`config.mk`:
```
export PLATFORM = ihp-sg13g2
export DESIGN_NAME = nw_fill_scheduler
export DESIGN_NICKNAME = d
export VERILOG_FILES = /design/src/rtl/nw_pkg.sv /design/src/rtl/nw_index_counter.sv /design/src/rtl/nw_fill_scheduler.sv
export SDC_FILE = /design/constraint.sdc
export NUM_CORES = 1
export LEC_CHECK = 0
export ABC_AREA = 1
export BUFFER_PORTS_ARGS = -buffer_cell sg13g2_buf_2
export CAP_MARGIN = 10
export CORE_MARGIN = 30
export CORE_UTILIZATION = 45
export CTS_BUF_LIST = sg13g2_buf_8
export CTS_CLUSTER_SIZE = 4
export DETAILED_ROUTE_END_ITERATION = 7
export HOLD_SLACK_MARGIN = 0.12
export PLACE_DENSITY = 0.75
export SKIP_CTS_REPAIR_TIMING = 1
export SYNTH_ARGS = -nofsm -noshare
export SYNTH_HDL_FRONTEND = slang
export SYNTH_SLANG_ARGS = --single-unit
```
`constraint.sdc`:
```
create_clock -name i_clk -period 2.05 [get_ports i_clk]
set_clock_uncertainty 0.1 [all_clocks]
set_input_delay 0.205 -clock i_clk [delete_from_list [all_inputs] [get_ports i_clk]]
set_output_delay 0.205 -clock i_clk [all_outputs]
set_load 0.02 [all_outputs]
```
`src/rtl/nw_pkg.sv`:
```
// Shared definitions for the Needleman-Wunsch fill datapath: sequencer state
// encoding, index-counter command set, symbol width and default length.
package nw_pkg;

    localparam int NW_SYM_W     = 3;
    localparam int NW_N_DEFAULT = 16;

    typedef enum logic [2:0] {
        ST_IDLE,
        ST_INIT_ROW,
        ST_INIT_COL,
        ST_ADDR,
        ST_READ,
        ST_CMP,
        ST_CELL,
        ST_DONE
    } nw_sched_state_t;

    // Commands the sequencer issues to the nested i/j counter.
    typedef enum logic [2:0] {
        CNT_HOLD,
        CNT_CLR,         // i = j = 0
        CNT_INC_J,       // walk along row 0
        CNT_INC_I,       // walk down column 0
        CNT_FIRST_COL,   // i = 1, j = 0
        CNT_FIRST_CELL,  // i = j = 1
        CNT_STEP         // row-major step over the inner cells
    } nw_cnt_cmd_t;

    // Sequence-RAM address width; a one-symbol sequence still needs one bit.
    function automatic int nw_addr_width(input int n);
        return (n > 1) ? $clog2(n) : 1;
    endfunction

endpackage

```
`src/rtl/nw_index_counter.sv`:
```
// Nested i/j matrix index counter. The sequencer drives it through both the
// boundary-initialisation walk and the row-major inner-cell walk.
module nw_index_counter
    import nw_pkg::*;
#(
    parameter int N  = NW_N_DEFAULT,
    parameter int CW = $clog2(N + 1)
)(
    input  logic          i_clk,
    input  logic          i_rst_n,
    input  nw_cnt_cmd_t   i_cmd,
    output logic [CW-1:0] o_i,
    output logic [CW-1:0] o_j,
    output logic          o_wrap_j,
    output logic          o_last_i,
    output logic          o_last
);

    localparam logic [CW-1:0] C_N   = CW'(N);
    localparam logic [CW-1:0] C_ONE = CW'(1);

    logic [CW-1:0] r_i;
    logic [CW-1:0] r_j;

    // Index update; values never exceed N because the sequencer only steps
    // while the relevant index is still below N.
    always_ff @(posedge i_clk or negedge i_rst_n) begin
        if (!i_rst_n) begin
            r_i <= '0;
            r_j <= '0;
        end else begin
            case (i_cmd)
                CNT_CLR: begin
                    r_i <= '0;
                    r_j <= '0;
                end
                CNT_INC_J:      r_j <= r_j + C_ONE;
                CNT_INC_I:      r_i <= r_i + C_ONE;
                CNT_FIRST_COL: begin
                    r_i <= C_ONE;
                    r_j <= '0;
                end
                CNT_FIRST_CELL: begin
                    r_i <= C_ONE;
                    r_j <= C_ONE;
                end
                CNT_STEP: begin
                    if (r_j == C_N) begin
                        r_j <= C_ONE;
                        r_i <= r_i + C_ONE;
                    end else begin
                        r_j <= r_j + C_ONE;
                    end
                end
                default: ;
            endcase
        end
    end

    assign o_i      = r_i;
    assign o_j      = r_j;
    assign o_wrap_j = (r_j == C_N);
    assign o_last_i = (r_i == C_N);
    assign o_last   = (r_i == C_N) && (r_j == C_N);

endmodule

```
`src/rtl/nw_fill_scheduler.sv`:
```
// Needleman-Wunsch score-matrix fill sequencer: boundary writes for row 0 and
// column 0, then one strictly serialised inner cell at a time (address, read,
// compare, hand-off to the cell unit over req/ack).
// Optional build macro: NW_SCHED_PERF_EN adds the o_perf_cycles busy counter.
module nw_fill_scheduler
    import nw_pkg::*;
#(
    parameter int N  = NW_N_DEFAULT,
    parameter int AW = nw_addr_width(N),
    parameter int CW = $clog2(N + 1)
)(
    input  logic          i_clk,
    input  logic          i_rst_n,
    input  logic          i_start,
    output logic          o_busy,
    output logic          o_done,
    output logic [AW-1:0] o_addr_a,
    output logic [AW-1:0] o_addr_b,
    output logic          o_en_read,
    input  logic          i_match,
    output logic          o_init_we,
    output logic [CW-1:0] o_cell_i,
    output logic [CW-1:0] o_cell_j,
    output logic          o_cell_req,
    output logic          o_cell_match,
    input  logic          i_cell_ack
`ifdef NW_SCHED_PERF_EN
    ,
    output logic [31:0]   o_perf_cycles
`endif
);

    localparam logic [CW-1:0] C_ONE = CW'(1);

    nw_sched_state_t r_state;
    nw_sched_state_t w_state_next;
    nw_cnt_cmd_t     w_cnt_cmd;

    logic [CW-1:0] w_i;
    logic [CW-1:0] w_j;
    logic          w_wrap_j;
    logic          w_last_i;
    logic          w_last;

    logic [AW-1:0] r_addr_a;
    logic [AW-1:0] r_addr_b;
    logic          r_cell_match;

    nw_index_counter #(
        .N  (N),
        .CW (CW)
    ) u_index (
        .i_clk    (i_clk),
        .i_rst_n  (i_rst_n),
        .i_cmd    (w_cnt_cmd),
        .o_i      (w_i),
        .o_j      (w_j),
        .o_wrap_j (w_wrap_j),
        .o_last_i (w_last_i),
        .o_last   (w_last)
    );

    // State register.
    always_ff @(posedge i_clk or negedge i_rst_n) begin
        if (!i_rst_n) begin
            r_state <= ST_IDLE;
        end else begin
            r_state <= w_state_next;
        end
    end

    // Next-state, counter command and state-decoded strobes.
    always_comb begin
        w_state_next = r_state;
        w_cnt_cmd    = CNT_HOLD;
        o_busy       = (r_state != ST_IDLE);
        o_done       = 1'b0;
        o_init_we    = 1'b0;
        o_en_read    = 1'b0;
        o_cell_req   = 1'b0;
        case (r_state)
            ST_IDLE: begin
                if (i_start) begin
                    w_cnt_cmd    = CNT_CLR;
                    w_state_next = ST_INIT_ROW;
                end
            end
            ST_INIT_ROW: begin
                o_init_we = 1'b1;
                if (w_wrap_j) begin
                    w_cnt_cmd    = CNT_FIRST_COL;
                    w_state_next = ST_INIT_COL;
                end else begin
                    w_cnt_cmd = CNT_INC_J;
                end
            end
            ST_INIT_COL: begin
                o_init_we = 1'b1;
                if (w_last_i) begin
                    w_cnt_cmd    = CNT_FIRST_CELL;
                    w_state_next = ST_ADDR;
                end else begin
                    w_cnt_cmd = CNT_INC_I;
                end
            end
            ST_ADDR: begin
                w_state_next = ST_READ;
            end
            ST_READ: begin
                o_en_read    = 1'b1;
                w_state_next = ST_CMP;
            end
            ST_CMP: begin
                w_state_next = ST_CELL;
            end
            ST_CELL: begin
                o_cell_req = 1'b1;
                if (i_cell_ack) begin
                    if (w_last) begin
                        w_state_next = ST_DONE;
                    end else begin
                        w_cnt_cmd    = CNT_STEP;
                        w_state_next = ST_ADDR;
                    end
                end
            end
            ST_DONE: begin
                o_done       = 1'b1;
                w_state_next = ST_IDLE;
            end
            default: begin
                w_state_next = ST_IDLE;
            end
        endcase
    end

    // Sequence-RAM addresses are captured in ADDR; the comparator result is
    // captured at the end of CMP and held through the whole CELL hand-off.
    always_ff @(posedge i_clk or negedge i_rst_n) begin
        if (!i_rst_n) begin
            r_addr_a     <= '0;
            r_addr_b     <= '0;
            r_cell_match <= 1'b0;
        end else begin
            if (r_state == ST_ADDR) begin
                r_addr_a <= AW'(w_i - C_ONE);
                r_addr_b <= AW'(w_j - C_ONE);
            end
            if (r_state == ST_CMP) begin
                r_cell_match <= i_match;
            end
        end
    end

    assign o_addr_a     = r_addr_a;
    assign o_addr_b     = r_addr_b;
    assign o_cell_match = r_cell_match;
    assign o_cell_i     = w_i;
    assign o_cell_j     = w_j;

`ifdef NW_SCHED_PERF_EN
    logic [31:0] r_perf_cycles;

    // Busy-cycle counter: cleared on an accepted start, saturating, held in IDLE.
    always_ff @(posedge i_clk or negedge i_rst_n) begin
        if (!i_rst_n) begin
            r_perf_cycles <= '0;
        end else if (r_state == ST_IDLE) begin
            if (i_start) begin
                r_perf_cycles <= '0;
            end
        end else if (r_perf_cycles != 32'hFFFF_FFFF) begin
            r_perf_cycles <= r_perf_cycles + 32'd1;
        end
    end

    assign o_perf_cycles = r_perf_cycles;
`endif

endmodule

```
==> impl_metrics.py, run 1 <==
metrics = {
    "hold_path": {
        "hp-class": "in2async",
    },
    "layout": {
        "fill_cells": 287,
        "drive_gt1_share_pct": 23.4,
        "finalNonFillerCells": 192,
        "area_delta_synth_final_pct": 17.1,
        "nNetsFinal": 197,
        "diodes": 0,
    },
    "pwr": {
        "p_leak_nw": 145,
        "irDropWorstVdd_v": 0.00722,
        "power_density_mw_per_mm2": 787,
    },
    "critical_path": {
        "path_delay_family": "simple AND/OR/NAND/NOR gates",
        "start_kind": "flip-flop",
        "endpoint_kind": "flip-flop",
        "crit_top_cell": "nand2_1",
        "crit_arrival_ns": 1.41,
        "crit_slowest_cell": "nand3_1",
        "critPathRequiredTime_ns": 1.97,
        "critPathBufInv": 2,
        "cp_cell_sequence": "inv_2 > nor2_1 > nand2_1 > nor2_1 > nor3_2 > nand3_1 > inv_2 > nand2_1 > nand2_1",
        "path_class": "reg2reg",
        "worst-path-max-fanout": 8,
        "cpPeakStageDelay_ns": 0.35,
    },
    "logic_synthesis": {
        "yosysSeqAreaShare_pct": 47.7,
        "yosysWarningCount": 1,
        "synth.area.top_cells": "dfrbpq_1, nand2_1, nor2_1",
        "synth_ff_type": "dfrbpq_1",
        "yosysTopAreaCell": "dfrbpq_1",
        "syn-num-nets": 159,
        "syn_inst": 154,
        "yosysTopAreaCellShare_pct": 47.7,
        "yosys_register_bits": 22,
        "syn_area_sq_mm": 0.00226,
        "syn_area_per_cell_sq_um": 14.7,
        "ys_types": 23,
    },
    "timing": {
        "rsz0062_at_grt": "no",
        "worstMarginPinSlew_ns": 0.332,
        "fmax_mhz": 672,
        "finalHoldViolations": 0,
        "drv_slew": 0,
        "drv_fanout": 0,
        "post-route-period-util_pct": 72.6,
        "setup_viol": 0,
        "period_minus_slack_ns": 1.49,
        "setup_tns_ns": 0,
        "max-slew-margin-rel_pct": 86.8,
    },
    "global_route": {
        "antenna_found_initial": 0,
        "grt_pass1_wl_microns": 7200,
        "grt_pass1_vias": 1147,
        "grt_overflow": 0,
        "grt_max_degree": 9,
        "grt_use_total_pct": 3.74,
    },
    "route": {
        "drt.antenna.violating_nets": 0,
        "first_iter_violations": 55,
        "wl_metal3_microns": 1990,
        "drtPass1Iterations": 4,
        "drt-metal2-wl_microns": 2480,
        "wire_per_inst_microns": 24.2,
        "wirelength_microns": 4640,
        "vias": 1126,
        "drc": 0,
        "avgViaCountPerCell": 5.86,
        "dr_wl_metal4_microns": 174,
    },
    "die": {
        "tap_cells": 0,
        "die_w_microns": 131,
        "die_h_microns": 131,
        "initial_core_util_pct": 47.1,
        "ios": 29,
        "die_area_sq_mm": 0.0171,
        "num_rows": 18,
        "coreArea_sq_mm": 0.00480,
    },
    "cts": {
        "cts_root_buf": "buf_8",
        "cts_buffer_depth": 2,
        "cts.htree.levels": 2,
        "cts.sinks": 22,
        "cts_buffers": 5,
        "cts_tree": "built",
        "clk_latency_ns": 0.14,
        "clkSlewWorstSetupHoldPaths_ns": 0.03,
    },
    "outcome": {
        "status": "finished, final reports clean",
    },
    "place": {
        "io_buffers": 28,
        "place_congestion": 0.505,
        "dpl.cell_count": 185,
        "hpwl_microns": 3760,
    },
    "flow_run": {
        "maxCapViolations": 0,
    },
}
[worst register-to-register path, delay by kind of cell (launching register included)]
kind	cells	stage delay, ns
simple gates	7	0.88
flops	1	0.23
buf+inv	2	0.17
[logic make-up (layout without fill, tap and decap cells)]
group / count (synthesis) / in the layout / synth area share [%]
AO/OA/AOI/OAI: 23 / 23 / 10.1
XOR/XNOR: 7 / 7 / 4.50
buffers and inverters: 17 / 55 / 5.46
flip-flops: 22 / 22 / 47.7
multiplexers: 1 / 1 / 0.803
AND/OR/NAND/NOR: 84 / 84 / 31.4
[where the power goes]
part,switching [mW],internal [mW],total (mW)
clock,0.108,0.183,0.291
sequential,0.118,0.855,0.973
combinational,0.506,0.312,0.818
[per-layer routing]
| layer | global-route usage, % | share of wire (%) |
|---|---|---|
| Metal4 | 0 | 3.7 |
| Metal5 | 0 | 0 |
| Metal3 | 5.75 | 43 |
| Metal2 | 9.67 | 53 |
[synth_stat cells, types with 2 or more instances]
master	instances
nand2_1	33
dfrbpq_1	22
nor2_1	19
nand3_1	14
a21oi_1	12
inv_1	10
a21o_1	5
inv_2	5
o21ai_1	5
xnor2_1	5
nor3_1	4
nor3_2	4
nor2b_1	3
nand2_2	2
nand2b_1	2
xor2_1	2
[flip-flops by register name, summed over array words and instances, names as in the netlist]
name	cells
u_index.o_i	5
u_index.o_j	5
o_addr_a	4
o_addr_b	4
r_state	3
o_cell_match	1
[metrics by stage]
stage | worst slack [ns] | util [%] | instance area [sq um] | hold slack (ns) | total power [mW]
3_3_place_gp | 0.604 | 52.4 | 2520 | 0.195 | 1.78
5_1_grt | 0.398 | 55.1 | 2650 | 0.154 | 2.22
2_1_floorplan | 0.740 | - | 2260 | 0.202 | 1.53
3_5_place_dp | 0.579 | 52.4 | 2520 | 0.201 | 1.81
6_report | 0.561 | 55.1 | 2650 | 0.152 | 2.08
4_1_cts | 0.563 | 55.1 | 2650 | 0.150 | 2.11
[worst paths after layout]
path	startpoint	to	slack (ns)	depth (start not counted)
setup reg to reg	r_state[0]$_DFFE_PN0P_	u_index.o_j[3]$_DFFE_PN0P_	0.56	9
setup / recovery	r_state[0]$_DFFE_PN0P_	u_index.o_j[3]$_DFFE_PN0P_	0.56	9
max in group asynchronous	i_rst_n	u_index.o_j[4]$_DFFE_PN0P_	1.21	3
hold / removal	i_rst_n	o_addr_a[3]$_DFFE_PN0P_	0.15	1
hold reg to reg	o_addr_b[2]$_DFFE_PN0P_	o_addr_b[2]$_DFFE_PN0P_	0.21	1
min in group i_clk	i_match	o_cell_match$_DFFE_PN0P_	0.16	2
[cell type report]
class                           instances  area [sq um]  share of cell area (%)
Inverter                               15          90.7                    3.43
Sequential cell                        22          1080                    40.7
Multi-Input combinational cell        115          1060                    40.0
Timing Repair Buffer                   33           290                    11.0
Clock inverter                          2          10.9                   0.412
Clock buffer                            5           118                    4.46
[cell usage in the layout (no fill, tap or decap)]
cell type | netlist | layout
o21ai_1 | 5 | 5
a21o_1 | 5 | 5
mux2_1 | 1 | 1
a22oi_1 | 1 | 1
xnor2_1 | 5 | 5
buf_8 | 1 | 5
a21oi_1 | 12 | 12
nor2b_1 | 3 | 3
nand2_2 | 2 | 2
nand3_1 | 14 | 14
nand2b_1 | 2 | 2
xor2_1 | 2 | 2
inv_1 | 10 | 12
and3_1 | 1 | 1
buf_2 | 1 | 28
nand2_1 | 33 | 33
nand2b_2 | 1 | 1
buf_1 | 0 | 5
nor3_2 | 4 | 4
and2_1 | 1 | 1
nor2_1 | 19 | 19
inv_2 | 5 | 5
dfrbpq_1 | 22 | 22
nor3_1 | 4 | 4
No activity file was read; power rests on OpenSTA's default activity.
==> run 2, diff against run 1 <==
==> constraint.sdc (replaced) <==
create_clock -name i_clk -period 1.4 [get_ports i_clk]
set_clock_uncertainty 0.1 [all_clocks]
set_input_delay 0.14 -clock i_clk [delete_from_list [all_inputs] [get_ports i_clk]]
set_output_delay 0.14 -clock i_clk [all_outputs]
set_load 0.02 [all_outputs]
==> impl_metrics.py, run 2 (synthesis gave the netlist of run 1 again) <==
metrics = {
    "global_route": {
        "antenna_found_initial": 0,
        "grt_use_total_pct": 3.83,
        "grt_max_degree": 9,
        "grt_overflow": 0,
        "grt_pass1_wl_microns": 7490,
        "grt_pass1_vias": 1176,
    },
    "cts": {
        "clk_latency_ns": 0.14,
        "cts_buffers": 5,
        "cts.sinks": 22,
        "cts.htree.levels": 2,
        "cts_buffer_depth": 2,
        "clkSlewWorstSetupHoldPaths_ns": 0.03,
        "cts_tree": "built",
        "cts_root_buf": "buf_8",
    },
    "flow_run": {
        "maxCapViolations": 0,
    },
    "critical_path": {
        "endpoint_kind": "flip-flop",
        "worst-path-max-fanout": 4,
        "path_class": "reg2reg",
        "critPathRequiredTime_ns": 1.32,
        "start_kind": "flip-flop",
        "crit_arrival_ns": 1.26,
    },
    "timing": {
        "timing.final.ws_setup_ns": 0.0613,
        "fmax_mhz": 747,
        "max-slew-margin-rel_pct": 91.9,
        "post-route-period-util_pct": 95.6,
        "period_minus_slack_ns": 1.34,
        "worstMarginPinSlew_ns": 0.204,
        "holdWs_ns": 0.206,
        "drv_slew": 0,
        "drv_fanout": 0,
        "finalHoldViolations": 0,
        "setup_viol": 0,
    },
    "pwr": {
        "switchingPower_mw": 1.11,
        "internal-power_mw": 2.05,
        "power_density_mw_per_mm2": 1120,
        "pwr-share-seq_pct": 43.6,
        "swShare_pct": 35.2,
        "irDropWorstVdd_v": 0.00812,
        "p_leak_nw": 137,
        "pwr-share-clk_pct": 13.4,
        "p_comb_share_pct": 43.0,
    },
    "die": {
        "die_w_microns": 131,
        "die_h_microns": 131,
        "die_area_sq_mm": 0.0171,
        "num_rows": 18,
        "tap_cells": 0,
        "coreArea_sq_mm": 0.00480,
        "initial_core_util_pct": 47.1,
        "ios": 29,
    },
    "route": {
        "avgViaCountPerCell": 5.62,
        "wl_metal3_microns": 2020,
        "dr_wl_metal4_microns": 53,
        "first_iter_violations": 92,
        "wire_per_inst_microns": 23.2,
        "drt-metal2-wl_microns": 2780,
        "drt.antenna.violating_nets": 0,
        "drtPass1Iterations": 4,
        "wirelength_microns": 4860,
        "drc": 0,
        "vias": 1175,
    },
    "place": {
        "dpl_worst_slack_ns": 0.00811,
        "dpl_cell_area_sq_mm": 0.00257,
        "hpwl_microns": 3920,
        "io_buffers": 28,
        "place_congestion": 0.503,
    },
    "layout": {
        "diodes": 0,
        "final_cell_area_sq_mm": 0.00282,
        "fill_cells": 279,
        "nNetsFinal": 214,
        "seq_area_sq_mm": 0.00108,
        "final_common_cell": "nand2_1",
        "final_cell_mix": "nand2_1, buf_2, dfrbpq_1, nor2_1, buf_1",
        "multi_input_area_sq_mm": 0.00108,
        "area_delta_synth_final_pct": 24.8,
        "drive_gt1_share_pct": 25.4,
    },
    "outcome": {
        "status": "finished, final reports clean",
    },
    "hold_path": {
        "hp-class": "reg2reg",
    },
}
-- run 2: cell count changes in the layout (fill, tap and decap cells not counted), sizes merged --
cell,previous run,this run
buf,38,53
dlygate4sd3,0,2
-- run 2: worst paths after layout --
check | endpoint | start | slack, ns | cells after the start
max | u_index.o_i[2]$_DFFE_PN0P_ | u_index.o_j[0]$_DFFE_PN0P_ | 0.06 | 10
min | o_addr_a[1]$_DFFE_PN0P_ | o_addr_a[1]$_DFFE_PN0P_ | 0.21 | 2
max reg2reg | u_index.o_i[2]$_DFFE_PN0P_ | u_index.o_j[0]$_DFFE_PN0P_ | 0.06 | 10
min reg2reg | o_addr_a[1]$_DFFE_PN0P_ | o_addr_a[1]$_DFFE_PN0P_ | 0.21 | 2
max in group asynchronous | o_addr_b[0]$_DFFE_PN0P_ | i_rst_n | 0.46 | 3
min in group asynchronous | u_index.o_i[2]$_DFFE_PN0P_ | i_rst_n | 0.47 | 2
-- run 2: layout make-up --
cell class | instances | share of cell area (%)
Inverter | 15 | 3.22
Clock buffer | 5 | 4.18
Clock inverter | 2 | 0.386
Sequential cell | 22 | 38.2
Timing Repair Buffer | 50 | 15.7
Multi-Input combinational cell | 115 | 38.3
-- run 2: metal layers --
layer / GRT usage, % / vias up / share of wire (%)
Metal1: - / 629 / -
Metal2: 9.86 / 532 / 57
Metal3: 5.91 / 14 / 42
Metal4: 0 / 0 / 1.1
Metal5: 0 / - / 0
-- run 2: critical path: stages (launching register included) --
cell      delay, ns
dfrbpq_1       0.18
nor3_2         0.12
nand3_1        0.17
buf_1          0.12
inv_2          0.03
nand2b_2       0.05
nand2_2        0.04
nand3_1        0.15
buf_2          0.14
nand3_1        0.04
nand2_1        0.07
-- run 2: per-stage QoR --
step,power [mW],cells,util (%),TNS (ns)
finish,3.17,209,58.7,0
global route,3.38,209,58.7,-0.0255
CTS,3.11,199,56.2,-0.00645
detailed placement,2.68,192,53.5,0
global placement,2.64,192,53.5,0
floorplan,2.23,154,-,0
-- run 2: power groups by stage --
stage          registers, mW  logic, mW  clock network (mW)
2_1_floorplan           1.52      0.712                   0
3_3_place_gp            1.37       1.27                   0
3_5_place_dp            1.38       1.30                   0
4_1_cts                 1.38       1.30               0.431
5_1_grt                 1.41       1.52               0.460
6_report                1.38       1.36               0.425
==> run 3, diff against run 2 <==
--- a/config.mk
+++ b/config.mk
@@ -5,7 +5,6 @@
 export SDC_FILE = /design/constraint.sdc
 export NUM_CORES = 1
 export LEC_CHECK = 0
-export ABC_AREA = 1
 export BUFFER_PORTS_ARGS = -buffer_cell sg13g2_buf_2
 export CAP_MARGIN = 10
 export CORE_MARGIN = 30
==> impl_metrics.py, run 3 <==
metrics = {
    "outcome": {
        "status": "finished, final reports clean",
    },
    "global_route": {
        "grt_pass1_vias": 1213,
        "grt_pass1_wl_microns": 7580,
        "grt_use_total_pct": 3.83,
        "grt_overflow": 0,
        "antenna_found_initial": 0,
        "grt_max_degree": 9,
    },
    "layout": {
        "finalNonFillerCells": 201,
        "fill_cells": 280,
        "multi_input_area_sq_mm": 0.00112,
        "diodes": 0,
        "area_delta_synth_final_pct": 20.5,
        "final_cell_mix": "buf_2, buf_1, dfrbpq_1, o21ai_1, nand2_1",
        "seq_area_sq_mm": 0.00108,
        "final_common_cell": "buf_2",
        "final_cell_area_sq_mm": 0.00287,
        "drive_gt1_share_pct": 23.9,
        "nNetsFinal": 206,
    },
    "pwr": {
        "p_leak_nw": 165,
        "p_total_mw": 3.30,
        "irDropWorstVdd_v": 0.0110,
        "power_density_mw_per_mm2": 1150,
    },
    "die": {
        "ios": 29,
        "tap_cells": 0,
        "die_h_microns": 133,
        "initial_core_util_pct": 45.7,
        "num_rows": 19,
        "die_w_microns": 133,
        "die_area_sq_mm": 0.0176,
        "coreArea_sq_mm": 0.00521,
    },
    "place": {
        "dpl.cell_count": 190,
        "place_congestion": 0.514,
        "hpwl_microns": 4010,
        "io_buffers": 28,
        "dpl_worst_slack_ns": 0.0355,
        "dpl_cell_area_sq_mm": 0.00267,
    },
    "cts": {
        "cts.htree.levels": 2,
        "cts_root_buf": "buf_8",
        "cts.sinks": 22,
        "cts_tree": "built",
        "clk_latency_ns": 0.14,
        "clkSlewWorstSetupHoldPaths_ns": 0.03,
        "cts_buffers": 5,
        "cts_buffer_depth": 2,
    },
    "timing": {
        "drv_slew": 0,
        "setup_viol": 0,
        "rsz0062_at_grt": "yes",
        "max-slew-margin-rel_pct": 89.9,
        "fmax_mhz": 721,
        "worstMarginPinSlew_ns": 0.252,
        "drv_fanout": 0,
        "post-route-period-util_pct": 99.0,
        "timing.final.ws_setup_ns": 0.0136,
        "finalHoldViolations": 0,
        "period_minus_slack_ns": 1.39,
    },
    "logic_synthesis": {
        "synth_ff_type": "dfrbpq_1",
        "syn_area_sq_mm": 0.00238,
        "synth_common_cells": "dfrbpq_1, o21ai_1, nand2_1",
        "yosysWarningCount": 1,
        "synth.area.top_cells": "dfrbpq_1, o21ai_1, nand2_1",
        "synth.most_common_cell": "dfrbpq_1",
        "yosysSeqAreaShare_pct": 45.3,
        "syn-num-nets": 153,
        "yosysTopAreaCellShare_pct": 45.3,
        "ys_types": 33,
        "syn_area_per_cell_sq_um": 16.1,
        "syn_inst": 148,
        "yosysTopAreaCell": "dfrbpq_1",
        "yosys_register_bits": 22,
    },
    "critical_path": {
        "path_class": "reg2reg",
        "r2r_slack_ns": 0.01,
        "rr_worst_depth": 7,
        "reg2reg_to": "u_index.o_j[2]$_DFFE_PN0P_",
        "worst-path-max-fanout": 7,
        "endpoint_kind": "flip-flop",
        "critPathBufInv": 2,
        "start_kind": "flip-flop",
        "worstReg2RegStart": "u_index.o_j[3]$_DFFE_PN0P_",
        "path_delay_family": "simple AND/OR/NAND/NOR gates",
        "crit_slowest_cell": "nor4_2",
        "critPathRequiredTime_ns": 1.32,
        "crit_arrival_ns": 1.31,
        "cpPeakStageDelay_ns": 0.21,
        "cp_cell_sequence": "nor4_2 > nand4_1 > a221oi_1 > buf_2 > buf_1 > or3_1 > a21oi_1",
    },
    "route": {
        "drtPass1Iterations": 4,
        "wire_per_inst_microns": 25.0,
        "wirelength_microns": 5020,
        "vias": 1273,
        "first_iter_violations": 147,
        "avgViaCountPerCell": 6.33,
        "drt.antenna.violating_nets": 0,
        "drc": 0,
    },
    "flow_run": {
        "maxCapViolations": 0,
    },
    "hold_path": {
        "hp-class": "in2async",
    },
}
-- run 3: changes by cell type in the layout (fill, tap and decap cells not counted), moves of 4 or more --
cell	change
nor2_1	-10
nor3_2	-4
nor3_1	+4
buf_1	+5
nand3_1	-10
nand2_2	-4
nand2_1	-17
inv_2	-5
nand2b_1	+4
o21ai_1	+13
-- run 3: routing by layer --
metal   GRT usage, %  vias to the layer above  wire [microns]
Metal3          6.09                       49            2200
Metal2          9.64                      580            2630
Metal1             -                      644               -
Metal5             0                        -               0
Metal4             0                        0             187
-- run 3: through the flow --
step	setup TNS [ns]	hold WS (ns)	util, %
final	0	0.141	55.1
after global routing	-0.106	0.145	55.1
after CTS	0	0.0928	53.7
after detailed placement	0	0.175	51.3
after global placement	0	0.170	51.3
after floorplan	0	0.137	-
-- run 3: area by class of cell --
cell class / count / area share [%]
clock buffer: 5 / 4.11
clock inverter: 2 / 0.380
inverter: 9 / 2.15
multi-input combinational: 108 / 38.9
sequential: 22 / 37.7
timing repair buffer: 55 / 16.8
-- run 3: cell families after synthesis --
family	Yosys count	synth area share [%]
and+or+nand+nor	62	25.1
AOI/OAI and AO/OA	41	18.0
DFF	22	45.3
buffers and inverters	18	8.31
xor gates and xnor gates	3	1.83
muxes	2	1.52
-- run 3: worst max path at each step --
stage | start | end | slack (ns) | depth (start not counted)
finish | u_index.o_j[3]$_DFFE_PN0P_ | u_index.o_j[2]$_DFFE_PN0P_ | 0.01 | 7
global route | u_index.o_j[3]$_DFFE_PN0P_ | u_index.o_j[2]$_DFFE_PN0P_ | -0.05 | 7
CTS | u_index.o_j[0]$_DFFE_PN0P_ | u_index.o_i[3]$_DFFE_PN0P_ | 0.02 | 6
detailed placement | u_index.o_j[0]$_DFFE_PN0P_ | u_index.o_i[3]$_DFFE_PN0P_ | 0.04 | 6
global placement | u_index.o_i[0]$_DFFE_PN0P_ | u_index.o_j[1]$_DFFE_PN0P_ | 0.06 | 6
floorplan | u_index.o_j[0]$_DFFE_PN0P_ | u_index.o_j[1]$_DFFE_PN0P_ | 0.05 | 7
-- run 3: worst register-to-register path: stages, from the launching register on --
cell and delay (ns):
dfrbpq_2 0.19, nor4_2 0.21, nand4_1 0.19, a221oi_1 0.18
buf_2 0.15, buf_1 0.10, or3_1 0.08, a21oi_1 0.06
-- run 3: report_power, final --
part | internal, mW | switching (mW)
sequential | 1.24 | 0.144
clock | 0.267 | 0.162
combinational | 0.622 | 0.857
total | 2.13 | 1.16
